### src/rtl/ths8200_pkg.sv
// Shared types and constants for the THS8200 power-up configuration sequencer.
// THS8200_CFG_VERIFY_EN adds the read-back states to the FSM enum.
package ths8200_pkg;

    typedef enum logic [3:0] {
        ST_PWRUP,
        ST_LOAD,
        ST_REQ,
        ST_WAIT,
        ST_NEXT,
        ST_GAP,
        ST_DONE,
        ST_FAIL,
        ST_DRAIN
`ifdef THS8200_CFG_VERIFY_EN
        ,
        ST_RDREQ,
        ST_RDWAIT
`endif
    } cfg_state_e;

    // THS8200 register map (subset touched at power-up)
    localparam logic [7:0] REG_CHIP_CTL         = 8'h03;
    localparam logic [7:0] REG_CSC_OFFS3        = 8'h19;
    localparam logic [7:0] REG_DATA_CNTL        = 8'h1C;
    localparam logic [7:0] REG_DTG1_Y_MSB       = 8'h1D;
    localparam logic [7:0] REG_DTG1_Y_BLANK     = 8'h1E;
    localparam logic [7:0] REG_DTG1_Y_SYNC_LO   = 8'h1F;
    localparam logic [7:0] REG_DTG1_Y_SYNC_HI   = 8'h20;
    localparam logic [7:0] REG_DTG1_C_MSB       = 8'h21;
    localparam logic [7:0] REG_DTG1_C_BLANK     = 8'h22;
    localparam logic [7:0] REG_DTG1_C_SYNC_LO   = 8'h23;
    localparam logic [7:0] REG_DTG1_C_SYNC_HI   = 8'h24;
    localparam logic [7:0] REG_DTG1_SPEC_A      = 8'h28;
    localparam logic [7:0] REG_DTG1_SPEC_B      = 8'h29;
    localparam logic [7:0] REG_DTG1_SPEC_C      = 8'h2A;
    localparam logic [7:0] REG_DTG1_SPEC_D      = 8'h2B;
    localparam logic [7:0] REG_DTG1_TOT_PIX_MSB = 8'h34;
    localparam logic [7:0] REG_DTG1_TOT_PIX_LSB = 8'h35;
    localparam logic [7:0] REG_DTG1_MODE        = 8'h38;
    localparam logic [7:0] REG_DTG1_FRM_MSB     = 8'h39;
    localparam logic [7:0] REG_DTG1_FRM_LSB     = 8'h3A;
    localparam logic [7:0] REG_DTG1_FLD_LSB     = 8'h3B;
    localparam logic [7:0] REG_DTG1_ACT_MSB     = 8'h3C;
    localparam logic [7:0] REG_DTG1_ACT_LSB     = 8'h3D;
    localparam logic [7:0] REG_DTG2_CNTL        = 8'h4A;

    localparam logic [7:0] CHIP_CTL_ON   = 8'h01;
    localparam logic [7:0] CSC_BYPASS    = 8'h03;
    localparam logic [7:0] DTG_MODE_720P = 8'h81;

    // 720p60 raster
    localparam logic [15:0] TOT_PIX   = 16'd1650;
    localparam logic [15:0] TOT_LINES = 16'd750;
    localparam logic [15:0] ACT_START = 16'd371;

endpackage

### src/rtl/ths8200_reg_rom.sv
// Index to {register address, data} lookup for the 720p 4:2:2 embedded-sync setup.
module ths8200_reg_rom
    import ths8200_pkg::*;
(
    input  logic [7:0] idx_i,
    output logic [7:0] addr_o,
    output logic [7:0] data_o
);

    always_comb begin
        {addr_o, data_o} = 16'h0000;
        case (idx_i)
            8'd0:  {addr_o, data_o} = {REG_CHIP_CTL,         CHIP_CTL_ON};
            8'd1:  {addr_o, data_o} = {REG_CSC_OFFS3,        CSC_BYPASS};
            8'd2:  {addr_o, data_o} = {REG_DATA_CNTL,        8'h03};
            8'd3:  {addr_o, data_o} = {REG_DTG1_Y_MSB,       8'h15};
            8'd4:  {addr_o, data_o} = {REG_DTG1_Y_BLANK,     8'h00};
            8'd5:  {addr_o, data_o} = {REG_DTG1_Y_SYNC_LO,   8'h00};
            8'd6:  {addr_o, data_o} = {REG_DTG1_Y_SYNC_HI,   8'hFF};
            8'd7:  {addr_o, data_o} = {REG_DTG1_C_MSB,       8'h15};
            8'd8:  {addr_o, data_o} = {REG_DTG1_C_BLANK,     8'h00};
            8'd9:  {addr_o, data_o} = {REG_DTG1_C_SYNC_LO,   8'h00};
            8'd10: {addr_o, data_o} = {REG_DTG1_C_SYNC_HI,   8'hFF};
            8'd11: {addr_o, data_o} = {REG_DTG1_SPEC_A,      8'h28};
            8'd12: {addr_o, data_o} = {REG_DTG1_SPEC_B,      8'h6E};
            8'd13: {addr_o, data_o} = {REG_DTG1_SPEC_C,      8'h28};
            8'd14: {addr_o, data_o} = {REG_DTG1_SPEC_D,      8'hDC};
            8'd15: {addr_o, data_o} = {REG_DTG1_TOT_PIX_MSB, TOT_PIX[15:8]};
            8'd16: {addr_o, data_o} = {REG_DTG1_TOT_PIX_LSB, TOT_PIX[7:0]};
            // frame and field size share one MSB register, two 3-bit fields
            8'd17: {addr_o, data_o} = {REG_DTG1_FRM_MSB,
                                       1'b0, TOT_LINES[10:8], 1'b0, TOT_LINES[10:8]};
            8'd18: {addr_o, data_o} = {REG_DTG1_FRM_LSB,     TOT_LINES[7:0]};
            8'd19: {addr_o, data_o} = {REG_DTG1_FLD_LSB,     TOT_LINES[7:0]};
            8'd20: {addr_o, data_o} = {REG_DTG1_ACT_MSB,     ACT_START[15:8]};
            8'd21: {addr_o, data_o} = {REG_DTG1_ACT_LSB,     ACT_START[7:0]};
            8'd22: {addr_o, data_o} = {REG_DTG2_CNTL,        8'h8C};
            // mode written last so the DTG starts with a complete raster setup
            8'd23: {addr_o, data_o} = {REG_DTG1_MODE,        DTG_MODE_720P};
            default: ;
        endcase
    end

endmodule

### src/rtl/ths8200_cfg_ctrl.sv
// Power-up I2C configuration sequencer for the THS8200 DAC; gates the 720p pipeline.
// Define THS8200_CFG_VERIFY_EN to read back and compare every register after writing it.
module ths8200_cfg_ctrl
    import ths8200_pkg::*;
#(
    parameter int         PWRUP_DLY_CYC = 7425000,
    parameter int         REG_NUM       = 24,
    parameter logic [7:0] DEV_ADDR      = 8'h40,
    parameter int         MAX_RETRY     = 3,
    parameter int         GAP_CYC       = 16
) (
    input  logic       clk,
    input  logic       rst_n,
    input  logic       cfg_restart,
    output logic       i2c_req,
    output logic       i2c_rw,
    output logic [7:0] i2c_dev_addr,
    output logic [7:0] i2c_reg_addr,
    output logic [7:0] i2c_wr_data,
    input  logic       i2c_done,
    input  logic       i2c_ack_err,
    input  logic [7:0] i2c_rd_data,
    output logic [7:0] cfg_idx,
    output logic       cfg_err,
    output logic       da_init_done
);

    localparam int PW = (PWRUP_DLY_CYC > 1) ? $clog2(PWRUP_DLY_CYC) : 1;
    localparam int GW = (GAP_CYC > 1) ? $clog2(GAP_CYC) : 1;
    localparam int RW = (MAX_RETRY > 0) ? $clog2(MAX_RETRY + 1) : 1;

`ifdef THS8200_CFG_VERIFY_EN
    localparam cfg_state_e WR_OK_ST = ST_RDREQ;
`else
    localparam cfg_state_e WR_OK_ST = ST_NEXT;
`endif

    cfg_state_e    state_q;
    logic [PW-1:0] pwr_cnt_q;
    logic [GW-1:0] gap_cnt_q;
    logic [RW-1:0] retry_q;
    logic          gap_to_load_q;
    logic          req_q;
    logic [7:0]    reg_addr_q, wr_data_q, idx_q;
    logic          err_q, init_done_q;
    logic [7:0]    rom_addr, rom_data;
    logic          xfer_ok;

    ths8200_reg_rom u_rom (
        .idx_i  (idx_q),
        .addr_o (rom_addr),
        .data_o (rom_data)
    );

`ifdef THS8200_CFG_VERIFY_EN
    logic rw_q;
    assign i2c_rw = rw_q;
    always_comb begin
        xfer_ok = !i2c_ack_err;
        if (state_q == ST_RDWAIT) xfer_ok = !i2c_ack_err && (i2c_rd_data == wr_data_q);
    end
`else
    logic unused_rd;
    assign unused_rd = ^i2c_rd_data;
    assign i2c_rw    = 1'b0;
    assign xfer_ok   = !i2c_ack_err;
`endif

    assign i2c_req      = req_q;
    assign i2c_dev_addr = DEV_ADDR | {7'b0, i2c_rw};
    assign i2c_reg_addr = reg_addr_q;
    assign i2c_wr_data  = wr_data_q;
    assign cfg_idx      = idx_q;
    assign cfg_err      = err_q;
    assign da_init_done = init_done_q;

    always_ff @(posedge clk or negedge rst_n) begin
        if (!rst_n) begin
            state_q       <= ST_PWRUP;
            pwr_cnt_q     <= '0;
            gap_cnt_q     <= '0;
            retry_q       <= '0;
            gap_to_load_q <= 1'b0;
            req_q         <= 1'b0;
            reg_addr_q    <= 8'h00;
            wr_data_q     <= 8'h00;
            idx_q         <= 8'h00;
            err_q         <= 1'b0;
            init_done_q   <= 1'b0;
`ifdef THS8200_CFG_VERIFY_EN
            rw_q          <= 1'b0;
`endif
        end else if (cfg_restart) begin
            init_done_q <= 1'b0;
            idx_q       <= 8'h00;
            err_q       <= 1'b0;
            retry_q     <= '0;
            req_q       <= 1'b0;
`ifdef THS8200_CFG_VERIFY_EN
            rw_q        <= 1'b0;
`endif
            // an outstanding transaction must finish on the bus before reuse
            state_q <= ((req_q || state_q == ST_DRAIN) && !i2c_done) ? ST_DRAIN : ST_LOAD;
        end else begin
            case (state_q)
                ST_PWRUP: begin
                    if (pwr_cnt_q == PW'(PWRUP_DLY_CYC - 1)) state_q <= ST_LOAD;
                    else pwr_cnt_q <= pwr_cnt_q + 1'b1;
                end
                ST_LOAD: begin
                    reg_addr_q <= rom_addr;
                    wr_data_q  <= rom_data;
                    retry_q    <= '0;
                    state_q    <= ST_REQ;
                end
                ST_REQ: begin
                    req_q   <= 1'b1;
                    state_q <= ST_WAIT;
                end
`ifdef THS8200_CFG_VERIFY_EN
                ST_RDREQ: begin
                    req_q   <= 1'b1;
                    rw_q    <= 1'b1;
                    state_q <= ST_RDWAIT;
                end
                ST_WAIT, ST_RDWAIT: begin
`else
                ST_WAIT: begin
`endif
                    if (i2c_done) begin
                        req_q <= 1'b0;
`ifdef THS8200_CFG_VERIFY_EN
                        rw_q  <= 1'b0;
`endif
                        if (xfer_ok) begin
                            state_q <= (state_q == ST_WAIT) ? WR_OK_ST : ST_NEXT;
                        end else if (retry_q == RW'(MAX_RETRY)) begin
                            err_q   <= 1'b1;
                            state_q <= ST_FAIL;
                        end else begin
                            retry_q       <= retry_q + 1'b1;
                            gap_to_load_q <= 1'b0;
                            gap_cnt_q     <= '0;
                            state_q       <= ST_GAP;
                        end
                    end
                end
                ST_NEXT: begin
                    if (idx_q == 8'(REG_NUM - 1)) begin
                        state_q <= ST_DONE;
                    end else begin
                        idx_q         <= idx_q + 1'b1;
                        gap_to_load_q <= 1'b1;
                        gap_cnt_q     <= '0;
                        state_q       <= ST_GAP;
                    end
                end
                ST_GAP: begin
                    if (gap_cnt_q == GW'(GAP_CYC - 1)) state_q <= gap_to_load_q ? ST_LOAD : ST_REQ;
                    else gap_cnt_q <= gap_cnt_q + 1'b1;
                end
                ST_DONE:  init_done_q <= 1'b1;
                ST_FAIL:  ;
                ST_DRAIN: if (i2c_done) state_q <= ST_LOAD;
                default:  state_q <= ST_PWRUP;
            endcase
        end
    end

endmodule

### config.mk
export PLATFORM = asap7
export DESIGN_NAME = ths8200_cfg_ctrl
export DESIGN_NICKNAME = d
export VERILOG_FILES = /design/src/rtl/ths8200_pkg.sv /design/src/rtl/ths8200_reg_rom.sv /design/src/rtl/ths8200_cfg_ctrl.sv
export SDC_FILE = /design/constraint.sdc
export NUM_CORES = 1
export LEC_CHECK = 0
export BUFFER_PORTS_ARGS = -buffer_cell BUFx4_ASAP7_75t_R
export CAP_MARGIN = 30
export CORE_UTILIZATION = 55
export CORNER = BC
export DETAILED_ROUTE_END_ITERATION = 6
export PLACE_DENSITY = 0.74
export SETUP_SLACK_MARGIN = 20.0
export SYNTH_ARGS = -nofsm -noshare
export SYNTH_HDL_FRONTEND = slang
export SYNTH_SLANG_ARGS = --single-unit
### constraint.sdc
# times in ps, capacitances in fF
create_clock -name clk -period 270 [get_ports clk]
set_clock_uncertainty 5 [all_clocks]
set_input_delay 40.5 -clock clk [delete_from_list [all_inputs] [get_ports clk]]
set_output_delay 40.5 -clock clk [all_outputs]
set_load 2 [all_outputs]
==> results of run 1 <==
path summary, 6_finish.rpt:
path,slack [ps],from,endpoint,cells past startpoint
max in group asynchronous,226,rst_n,i2c_reg_addr[1],1
max,22,pwr_cnt_q[14],pwr_cnt_q[22],6
min reg2reg,34,da_init_done,da_init_done,1
max reg2reg,22,pwr_cnt_q[14],pwr_cnt_q[22],6
min in group asynchronous,5,rst_n,cfg_err,1
min,4,cfg_restart,i2c_req,2
report_power, final:
| group | internal [mW] | switching [mW] | total (mW) |
|---|---|---|---|
| logic | 0.382 | 0.330 | 0.712 |
| clock network | 0.0624 | 0.145 | 0.207 |
| registers | 0.460 | 0.104 | 0.564 |
| total | 0.904 | 0.579 | 1.48 |
cell usage after synthesis, drive strengths merged:
library cell  count  area, um2
AND4              8      0.816
NAND3             1      0.160
OR2              14       1.34
AOI21            13       1.52
OA22              5      0.729
NOR3              2      0.321
BUF              30       2.27
TIELO             1     0.0437
OA21             17       1.74
NOR2             17       1.49
TIEHI             1     0.0437
OR3              28       2.51
XOR2             16       2.61
AND5              4      0.467
OA211             9       1.05
INV              47       2.06
AO21             26       2.27
AOI22             2      0.292
OA31              1      0.219
OR4              20       2.06
OAI22             2      0.292
NAND2            20       1.81
AND3             20       1.75
AOI211            1      0.175
XNOR2             5      0.816
OAI21            11       1.28
OR5               7      0.831
AND2             10      0.875
AO22              1      0.131
AO32              5      0.583
AO221             1      0.146
DFFASRHQN        60       22.7
metrics by stage:
stage / instance area [um2] / cells
finish: 65.6 / 595
global route: 65.6 / 595
CTS: 65.1 / 589
detailed placement: 63.4 / 569
global placement: 63.4 / 569
floorplan: 58.4 / 473
metal layers:
layer  GRT usage  part of all wire  routed length, um
M7             0                 0                  0
M5        0.0244             0.026                 27
M2         0.195              0.36                374
M6             0                 0                  0
M4        0.0182             0.091                 93
M3         0.178              0.52                531
state kept, by name, indices dropped and copies added, names as in the netlist, 2 cells and up:
name,cells
retry_q,2
pwr_cnt_q,23
cfg_idx,8
i2c_reg_addr,7
state_q,4
i2c_wr_data,8
gap_cnt_q,4
worst reg2reg max path: stages, from the launching register on:
cell and delay, ps:
DFFASRHQNx1 46, OR4x1 28, OR5x1 32, OR5x2 46
NAND2x1 27, OR5x1 27, XOR2x2 25
repair_timing:
action / 4_1_cts / 5_1_grt
gates resized for setup: 0 / 2
setup buffers: 4 / 5
pin swaps: 1 / 3
endpoints found under the setup margin: 12 / 13
cloned: 0 / 1
endpoints found under the hold margin: 0 / 0
cells in the final DEF (no fill, tap or decap), drive strengths merged, types with 10 or more instances in the layout:
master      n
AND2       10
AND3       20
AO21       26
AOI21      13
BUF        73
DFFASRHQN  60
INV        54
NAND2      20
NOR2       17
OA21       17
OAI21      11
OR2        14
OR3        28
OR4        20
TIEHI      61
XOR2       16
cell type report:
type	count	area share
Clock buffer	9	0.0100
Clock inverter	7	0.00933
Inverter	47	0.0313
Multi-Input combinational cell	266	0.431
Sequential cell	60	0.347
Tap cell	72	0.0320
Tie cell	70	0.0467
Timing Repair Buffer	64	0.0929
cells by family after synthesis:
| logic type | Yosys count |
|---|---|
| other | 2 |
| buffers and inverters | 77 |
| XOR/XNOR | 21 |
| AND/OR/NAND/NOR | 151 |
| AO/OA/AOI/OAI | 94 |
| flip-flops | 60 |
==> results.yml, run 1 <==
finish:
  nFillCells: 524
  fin_nets: 531
  syn_to_final_growth_pct: 18.4
  num_antenna_cells: 0
  layout-drive-gt1-share: 0.308
  seq_area_um2: 22.7
  multi_input_area_um2: 28.3
  final_util: 0.676
synthesis:
  ys.warnings.count: 1
  synthSimpleGateAreaFrac: 0.260
  syn_inst: 405
  synth_fa_ha_area_frac: 0
  yosysSeqAreaShare: 0.410
  synth-compound-area-share: 0.188
  netlist_area_um2: 55.4
  syn_avg_cell_area_um2: 0.137
  ys_ff_latch: 60
  synthDistinctLibCells: 42
  synth_xor_xnor_area_share: 0.0618
  synth_comb_area_leader: "simple AND/OR/NAND/NOR gates"
critical_path:
  worstSetupPathType: "reg -> reg"
  slowest_delay_ps: 46
  crit_family: "simple AND/OR/NAND/NOR gates"
  slowest_stage: "OR5x2"
  critPathLaunchType: "register"
  crit_buf_inv: 0
  crit_fanout: 6
  worstPathRequired_ps: 298
  end_kind: "register"
  cp_data_arrival_time_ps: 276
  crit_chain: "OR4x1 -> OR5x1 -> OR5x2 -> NAND2x1 -> OR5x1 -> XOR2x2"
  crit_top_cell: "OR5x1"
detailed_routing:
  drtPass1Iterations: 4
  vias: 4086
  finalWirelength_mm: 1.03
  route.detailed.drc: 0
  via_per_inst: 6.87
  wl_per_cell_um: 1.73
  dr.first_iter.drc_count: 99
  ant_nets: 0
floorplan:
  initial_utilization: 0.571
  rows: 36
  pin_count: 49
  dieArea_um2: 145
  chipWidth_um: 12.0
  fp.coreArea_um2: 97.1
  die_y_um: 12.0
clock_tree:
  clockBufferDepth: 2
  cts_hold_buf: 0
  cts_num_sinks: 60
  cts_root_buf: "BUFx2"
  cts-htree-levels: 3
  cts_tree: "built"
  clock_latency_ps: 47
  cts.clk_slew.worst_paths_ps: 26
  cts_made_buffers: 9
power_and_ir_drop:
  p_total_mw: 1.48
  powerDensity_nw_per_um2: 22600
  p_leak_nw: 37.8
  ir_drop_mv: 7.80
global_route:
  grt_pass1_wl_mm: 1.67
  grt_usage: 0.0853
  grt_max_degree: 61
  grt-ovfl-total: 0
  grt_pass1_vias: 3715
timing:
  worst_pin_slew_ps: 114
  final_max_slew_viol_count: 0
  setup-tns-final_ps: 0
  period_needed_ps: 248
  worst_hold_slack_ps: 4.28
  rsz0062_at_grt: "true"
  hold_violations: 0
  fin_crit_sh: 0.920
  relSlewSlack: 0.643
  fin_ws_ps: 21.6
  timing.fmax_mhz: 4030
  setup_viol: 0
run_status:
  status: "finished, final reports clean"
place:
  detailed_place_hpwl_um: 734
  place_ws_ps: 16.8
  routabilityCongestion: 0.580
  io_buffers: 30
worst_hold_path:
  hp-class: "in -> reg"
flow_run:
  cap_violations: 0
Note: power is estimated with default switching activity, not from simulation.
==> run 2: changes to the inputs <==
--- a/config.mk
+++ b/config.mk
@@ -10,7 +10,7 @@
 export CORE_UTILIZATION = 55
 export CORNER = BC
 export DETAILED_ROUTE_END_ITERATION = 6
-export PLACE_DENSITY = 0.74
+export PLACE_DENSITY = 0.77
 export SETUP_SLACK_MARGIN = 20.0
 export SYNTH_ARGS = -nofsm -noshare
 export SYNTH_HDL_FRONTEND = slang
==> constraint.sdc (replaced) <==
# times in ps, capacitances in fF
create_clock -name clk -period 270 [get_ports clk]
set_clock_uncertainty 5 [all_clocks]
set_input_delay 40.5 -clock clk [delete_from_list [all_inputs] [get_ports clk]]
set_output_delay 40.5 -clock clk [all_outputs]
set_load 5 [all_outputs]
==> results.yml, run 2 (synthesized netlist as in run 1, its figures left out) <==
run_status:
  status: "finished, final reports clean"
global_route:
  busiest_layer: "M2"
  grt_util_m2: 0.194
  grt_pass1_wl_mm: 1.67
  grt_max_degree: 61
  grt-ovfl-total: 0
  grt_pass1_vias: 3648
  gr-usage-m4: 0.0250
  grt_usage: 0.0862
  use_m3: 0.178
timing:
  setup_viol: 0
  final_max_slew_viol_count: 0
  timing.fmax_mhz: 4150
  setup-tns-final_ps: 0
  hold_violations: 0
  worst_pin_slew_ps: 120
  fin_crit_sh: 0.892
  relSlewSlack: 0.624
  period_needed_ps: 241
  rsz0062_at_grt: "false"
clock_tree:
  cts_made_buffers: 9
  cts_hold_buf: 0
  cts_root_buf: "BUFx2"
  clockBufferDepth: 2
  cts.clk_slew.worst_paths_ps: 22
  cts_num_sinks: 60
  cts_tree: "built"
  clock_latency_ps: 45
  cts-htree-levels: 3
  cts_resized: 0
finish:
  multi_input_area_um2: 28.3
  nFillCells: 534
  num_antenna_cells: 0
  mostFrequentLayoutCells: "TIEHIx1, DFFASRHQNx1, INVx1"
  final_common_cell: "TIEHIx1"
  largest_reg_flops: 23
  layout-drive-gt1-share: 0.299
  fin_nets: 527
  top_register: "pwr_cnt_q"
  seq_area_um2: 22.7
  syn_to_final_growth_pct: 18.1
critical_path:
  crit_fanout: 18
  regToRegEndpoint: "pwr_cnt_q[10]"
  crit_buf_inv: 1
  reg2reg_depth: 7
  critPathLaunchType: "register"
  worstPathRequired_ps: 298
  crit_family: "simple AND/OR/NAND/NOR gates"
  r2r-start: "pwr_cnt_q[6]"
  slowest_delay_ps: 46
  end_kind: "register"
  slowest_stage: "DFFASRHQNx1"
  r2r_slack_ps: 29
  worstSetupPathType: "reg -> reg"
  crit_chain: "OR4x1 -> OR2x4 -> OR5x2 -> NAND2x2 -> BUFx6f -> OR3x1 -> XOR2x2"
  cp_data_arrival_time_ps: 268
flow_run:
  cap_violations: 0
floorplan:
  chipWidth_um: 12.0
  dieArea_um2: 145
  pin_count: 49
  initial_utilization: 0.571
  rows: 36
  die_y_um: 12.0
  fp.coreArea_um2: 97.1
place:
  detailed_place_hpwl_um: 735
  routabilityCongestion: 0.575
  io_buffers: 30
detailed_routing:
  route.detailed.drc: 0
  ant_nets: 0
  dr.first_iter.drc_count: 83
  via_per_inst: 6.87
  finalWirelength_um: 998
  wl_per_cell_um: 1.69
  vias: 4056
  drtPass1Iterations: 4
power_and_ir_drop:
  p_leak_nw: 37.4
  ir_drop_mv: 8.50
  p_total_mw: 1.56
  powerDensity_nw_per_um2: 23800
worst_hold_path:
  hp-class: "in -> async"
-- run 2: cell count changes in the layout (fill, tap and decap cells not counted), sizes merged --
cell / delta
INV: -4
BUF: -1
-- run 2: final cells by class --
cell class | count | area share
repair buffers | 60 | 0.0878
multi-input cells | 266 | 0.432
clock buffers | 12 | 0.0189
clock inverters | 3 | 0.00356
flip-flops and latches | 60 | 0.348
well taps | 72 | 0.0321
inverters | 47 | 0.0314
tie cells | 70 | 0.0468
-- run 2: worst max path at each step --
stage                        from       endpoint  slack, ps  depth (start not counted)
floorplan           pwr_cnt_q[14]  pwr_cnt_q[22]         22                          6
global placement     pwr_cnt_q[8]  pwr_cnt_q[10]         26                          7
detailed placement   pwr_cnt_q[8]  pwr_cnt_q[10]         24                          7
CTS                  pwr_cnt_q[9]  pwr_cnt_q[10]         23                          7
global route         pwr_cnt_q[6]  pwr_cnt_q[10]         23                          7
finish               pwr_cnt_q[6]  pwr_cnt_q[10]         29                          7
-- run 2: timing repair --
action,in CTS,in global routing
endpoints found under the setup margin,1,6
setup buffers,1,2
endpoints found under the hold margin,0,0
pin swaps,0,3
-- run 2: report_power, final --
group / switching (mW) / total [mW] / internal [mW]
Combinational: 0.378 / 0.761 / 0.383
Sequential: 0.100 / 0.560 / 0.460
Clock: 0.125 / 0.234 / 0.108
-- run 2: stage by stage --
stage | std cells | utilization | hold slack [ps] | setup WS, ps | cell area, um2
final | 590 | 0.674 | 4.84 | 29.1 | 65.4
after global routing | 590 | 0.674 | 1.59 | 22.8 | 65.4
after CTS | 588 | 0.672 | 3.70 | 22.8 | 65.3
after detailed placement | 572 | 0.656 | 34.4 | 24.3 | 63.7
after global placement | 572 | 0.656 | 34.1 | 26.3 | 63.7
after floorplan | 473 | - | 18.6 | 21.9 | 58.4
-- run 2: routing by layer --
metal | wire, um | share of wire | vias to the layer above
M7 | 0 | 0 | -
M6 | 1 | 0.0010 | 0
M5 | 25 | 0.025 | 2
M4 | 96 | 0.096 | 34
M3 | 520 | 0.52 | 247
M2 | 354 | 0.35 | 2227
M1 | - | - | 1546
==> run 3: changes to the inputs <==
--- a/config.mk
+++ b/config.mk
@@ -7,10 +7,11 @@
 export LEC_CHECK = 0
 export BUFFER_PORTS_ARGS = -buffer_cell BUFx4_ASAP7_75t_R
 export CAP_MARGIN = 30
-export CORE_UTILIZATION = 55
+export CORE_UTILIZATION = 59
 export CORNER = BC
 export DETAILED_ROUTE_END_ITERATION = 6
-export PLACE_DENSITY = 0.77
+export HOLD_SLACK_MARGIN = 15.0
+export PLACE_DENSITY = 0.82
 export SETUP_SLACK_MARGIN = 20.0
 export SYNTH_ARGS = -nofsm -noshare
 export SYNTH_HDL_FRONTEND = slang
==> results.yml, run 3 (synthesized netlist as in run 1, its figures left out) <==
critical_path:
  crit_fanout: 6
  end_kind: "register"
  worstPathRequired_ps: 298
  critPathLaunchType: "register"
  worstSetupPathType: "reg -> reg"
  cp_data_arrival_time_ps: 278
  r2r_slack_ps: 20
clock_tree:
  clock_latency_ps: 46
  cts_tree: "built"
  clockBufferDepth: 2
  cts-htree-levels: 3
  cts_root_buf: "BUFx2"
  cts_made_buffers: 9
  cts_num_sinks: 60
  cts.clk_slew.worst_paths_ps: 25
global_route:
  grt_max_degree: 61
  grt_util_m2: 0.212
  busiest_layer: "M2"
  grt_pass1_vias: 3748
  grt-ovfl-total: 0
  grt_pass1_wl_mm: 1.69
  grt_usage: 0.0925
  use_m3: 0.189
  gr-usage-m4: 0.0226
finish:
  mostFrequentLayoutCells: "TIEHIx1, DFFASRHQNx1, INVx1"
  largest_reg_flops: 23
  fin_area_um2: 66.0
  final_common_cell: "TIEHIx1"
  fin_nets: 532
  top_register: "pwr_cnt_q"
  layout-drive-gt1-share: 0.307
  syn_to_final_growth_pct: 19.0
  nFillCells: 475
  num_antenna_cells: 0
timing:
  rsz0062_at_grt: "true"
  final_max_slew_viol_count: 0
  worst_hold_slack_ps: 18.7
  hold_violations: 0
  setup-tns-final_ps: 0
  setup_viol: 0
  period_needed_ps: 250
  fin_crit_sh: 0.927
  worst_pin_slew_ps: 113
  timing.fmax_mhz: 4000
  relSlewSlack: 0.646
floorplan:
  rows: 35
  dieArea_um2: 137
  die_y_um: 11.7
  chipWidth_um: 11.7
  initial_utilization: 0.607
  fp.coreArea_um2: 91.3
  pin_count: 49
power_and_ir_drop:
  powerDensity_nw_per_um2: 23900
  p_leak_nw: 38.0
  ir_drop_mv: 8.27
detailed_routing:
  dr.first_iter.drc_count: 140
  route.detailed.drc: 0
  vias: 4098
  ant_nets: 0
  via_per_inst: 6.90
  drtPass1Iterations: 4
  wl_per_cell_um: 1.70
  finalWirelength_mm: 1.01
flow_run:
  cap_violations: 0
run_status:
  status: "finished, final reports clean"
place:
  detailed_place_hpwl_um: 723
  io_buffers: 30
  place_area_um2: 63.2
  routabilityCongestion: 0.587
worst_hold_path:
  hp-class: "in -> async"
-- run 3: cell count changes in the layout (fill, tap and decap cells not counted), sizes merged --
cell and delta:
BUF +5, INV +1
-- run 3: worst paths after layout --
path,start,endpoint,cells past startpoint
worst max-delay path,pwr_cnt_q[8],pwr_cnt_q[22],6
worst min-delay path,rst_n,pwr_cnt_q[21],2
worst max register to register,pwr_cnt_q[8],pwr_cnt_q[22],6
worst min register to register,i2c_wr_data[5],i2c_wr_data[5],1
max in group asynchronous,rst_n,i2c_wr_data[3],2
min in group clk,i2c_ack_err,cfg_err,3
-- run 3: where the power goes --
part,total [mW],internal [mW],switching (mW)
registers,0.568,0.460,0.108
logic,0.750,0.382,0.368
clock network,0.255,0.121,0.135
total,1.57,0.962,0.611
-- run 3: metal layers --
layer / routed length (um) / share of wire
M7: 0 / 0
M6: 0 / 0
M5: 33 / 0.033
M4: 106 / 0.11
M3: 519 / 0.51
M2: 348 / 0.35
-- run 3: worst max-delay path: stages, from the launching register on --
cell	delay, ps
DFFASRHQNx1	50
OR4x1	33
OR2x4	25
OR5x2	45
NAND2x1	26
OR5x1	25
XOR2x2	25
-- run 3: layout make-up --
cell class	instances	area, um2	area share
Multi-Input combinational cell	266	28.3	0.429
Sequential cell	60	22.7	0.345
Timing Repair Buffer	65	6.14	0.0931
Tie cell	70	3.06	0.0464
Inverter	47	2.06	0.0312
Tap cell	70	2.04	0.0309
Clock buffer	12	1.30	0.0197
Clock inverter	4	0.350	0.00531
-- run 3: timing repair --
item / 4_1_cts / 5_1_grt
endpoints found under the setup margin: 12 / 9
pin swaps: 1 / 3
hold buffers: 4 / 1
endpoints found under the hold margin: 63 / 1
setup buffers: 5 / 3
resized for setup: 0 / 1
gates cloned: 0 / 0
-- run 3: metrics by stage --
step / setup WS [ps] / util / power (mW) / instances
after CTS: 19.9 / 0.718 / 1.57 / 590
after floorplan: 21.9 / - / 1.15 / 473
after global placement: 20.4 / 0.691 / 1.30 / 565
after detailed placement: 18.5 / 0.691 / 1.31 / 565
after global routing: 14.7 / 0.722 / 1.63 / 594
final: 19.8 / 0.722 / 1.57 / 594
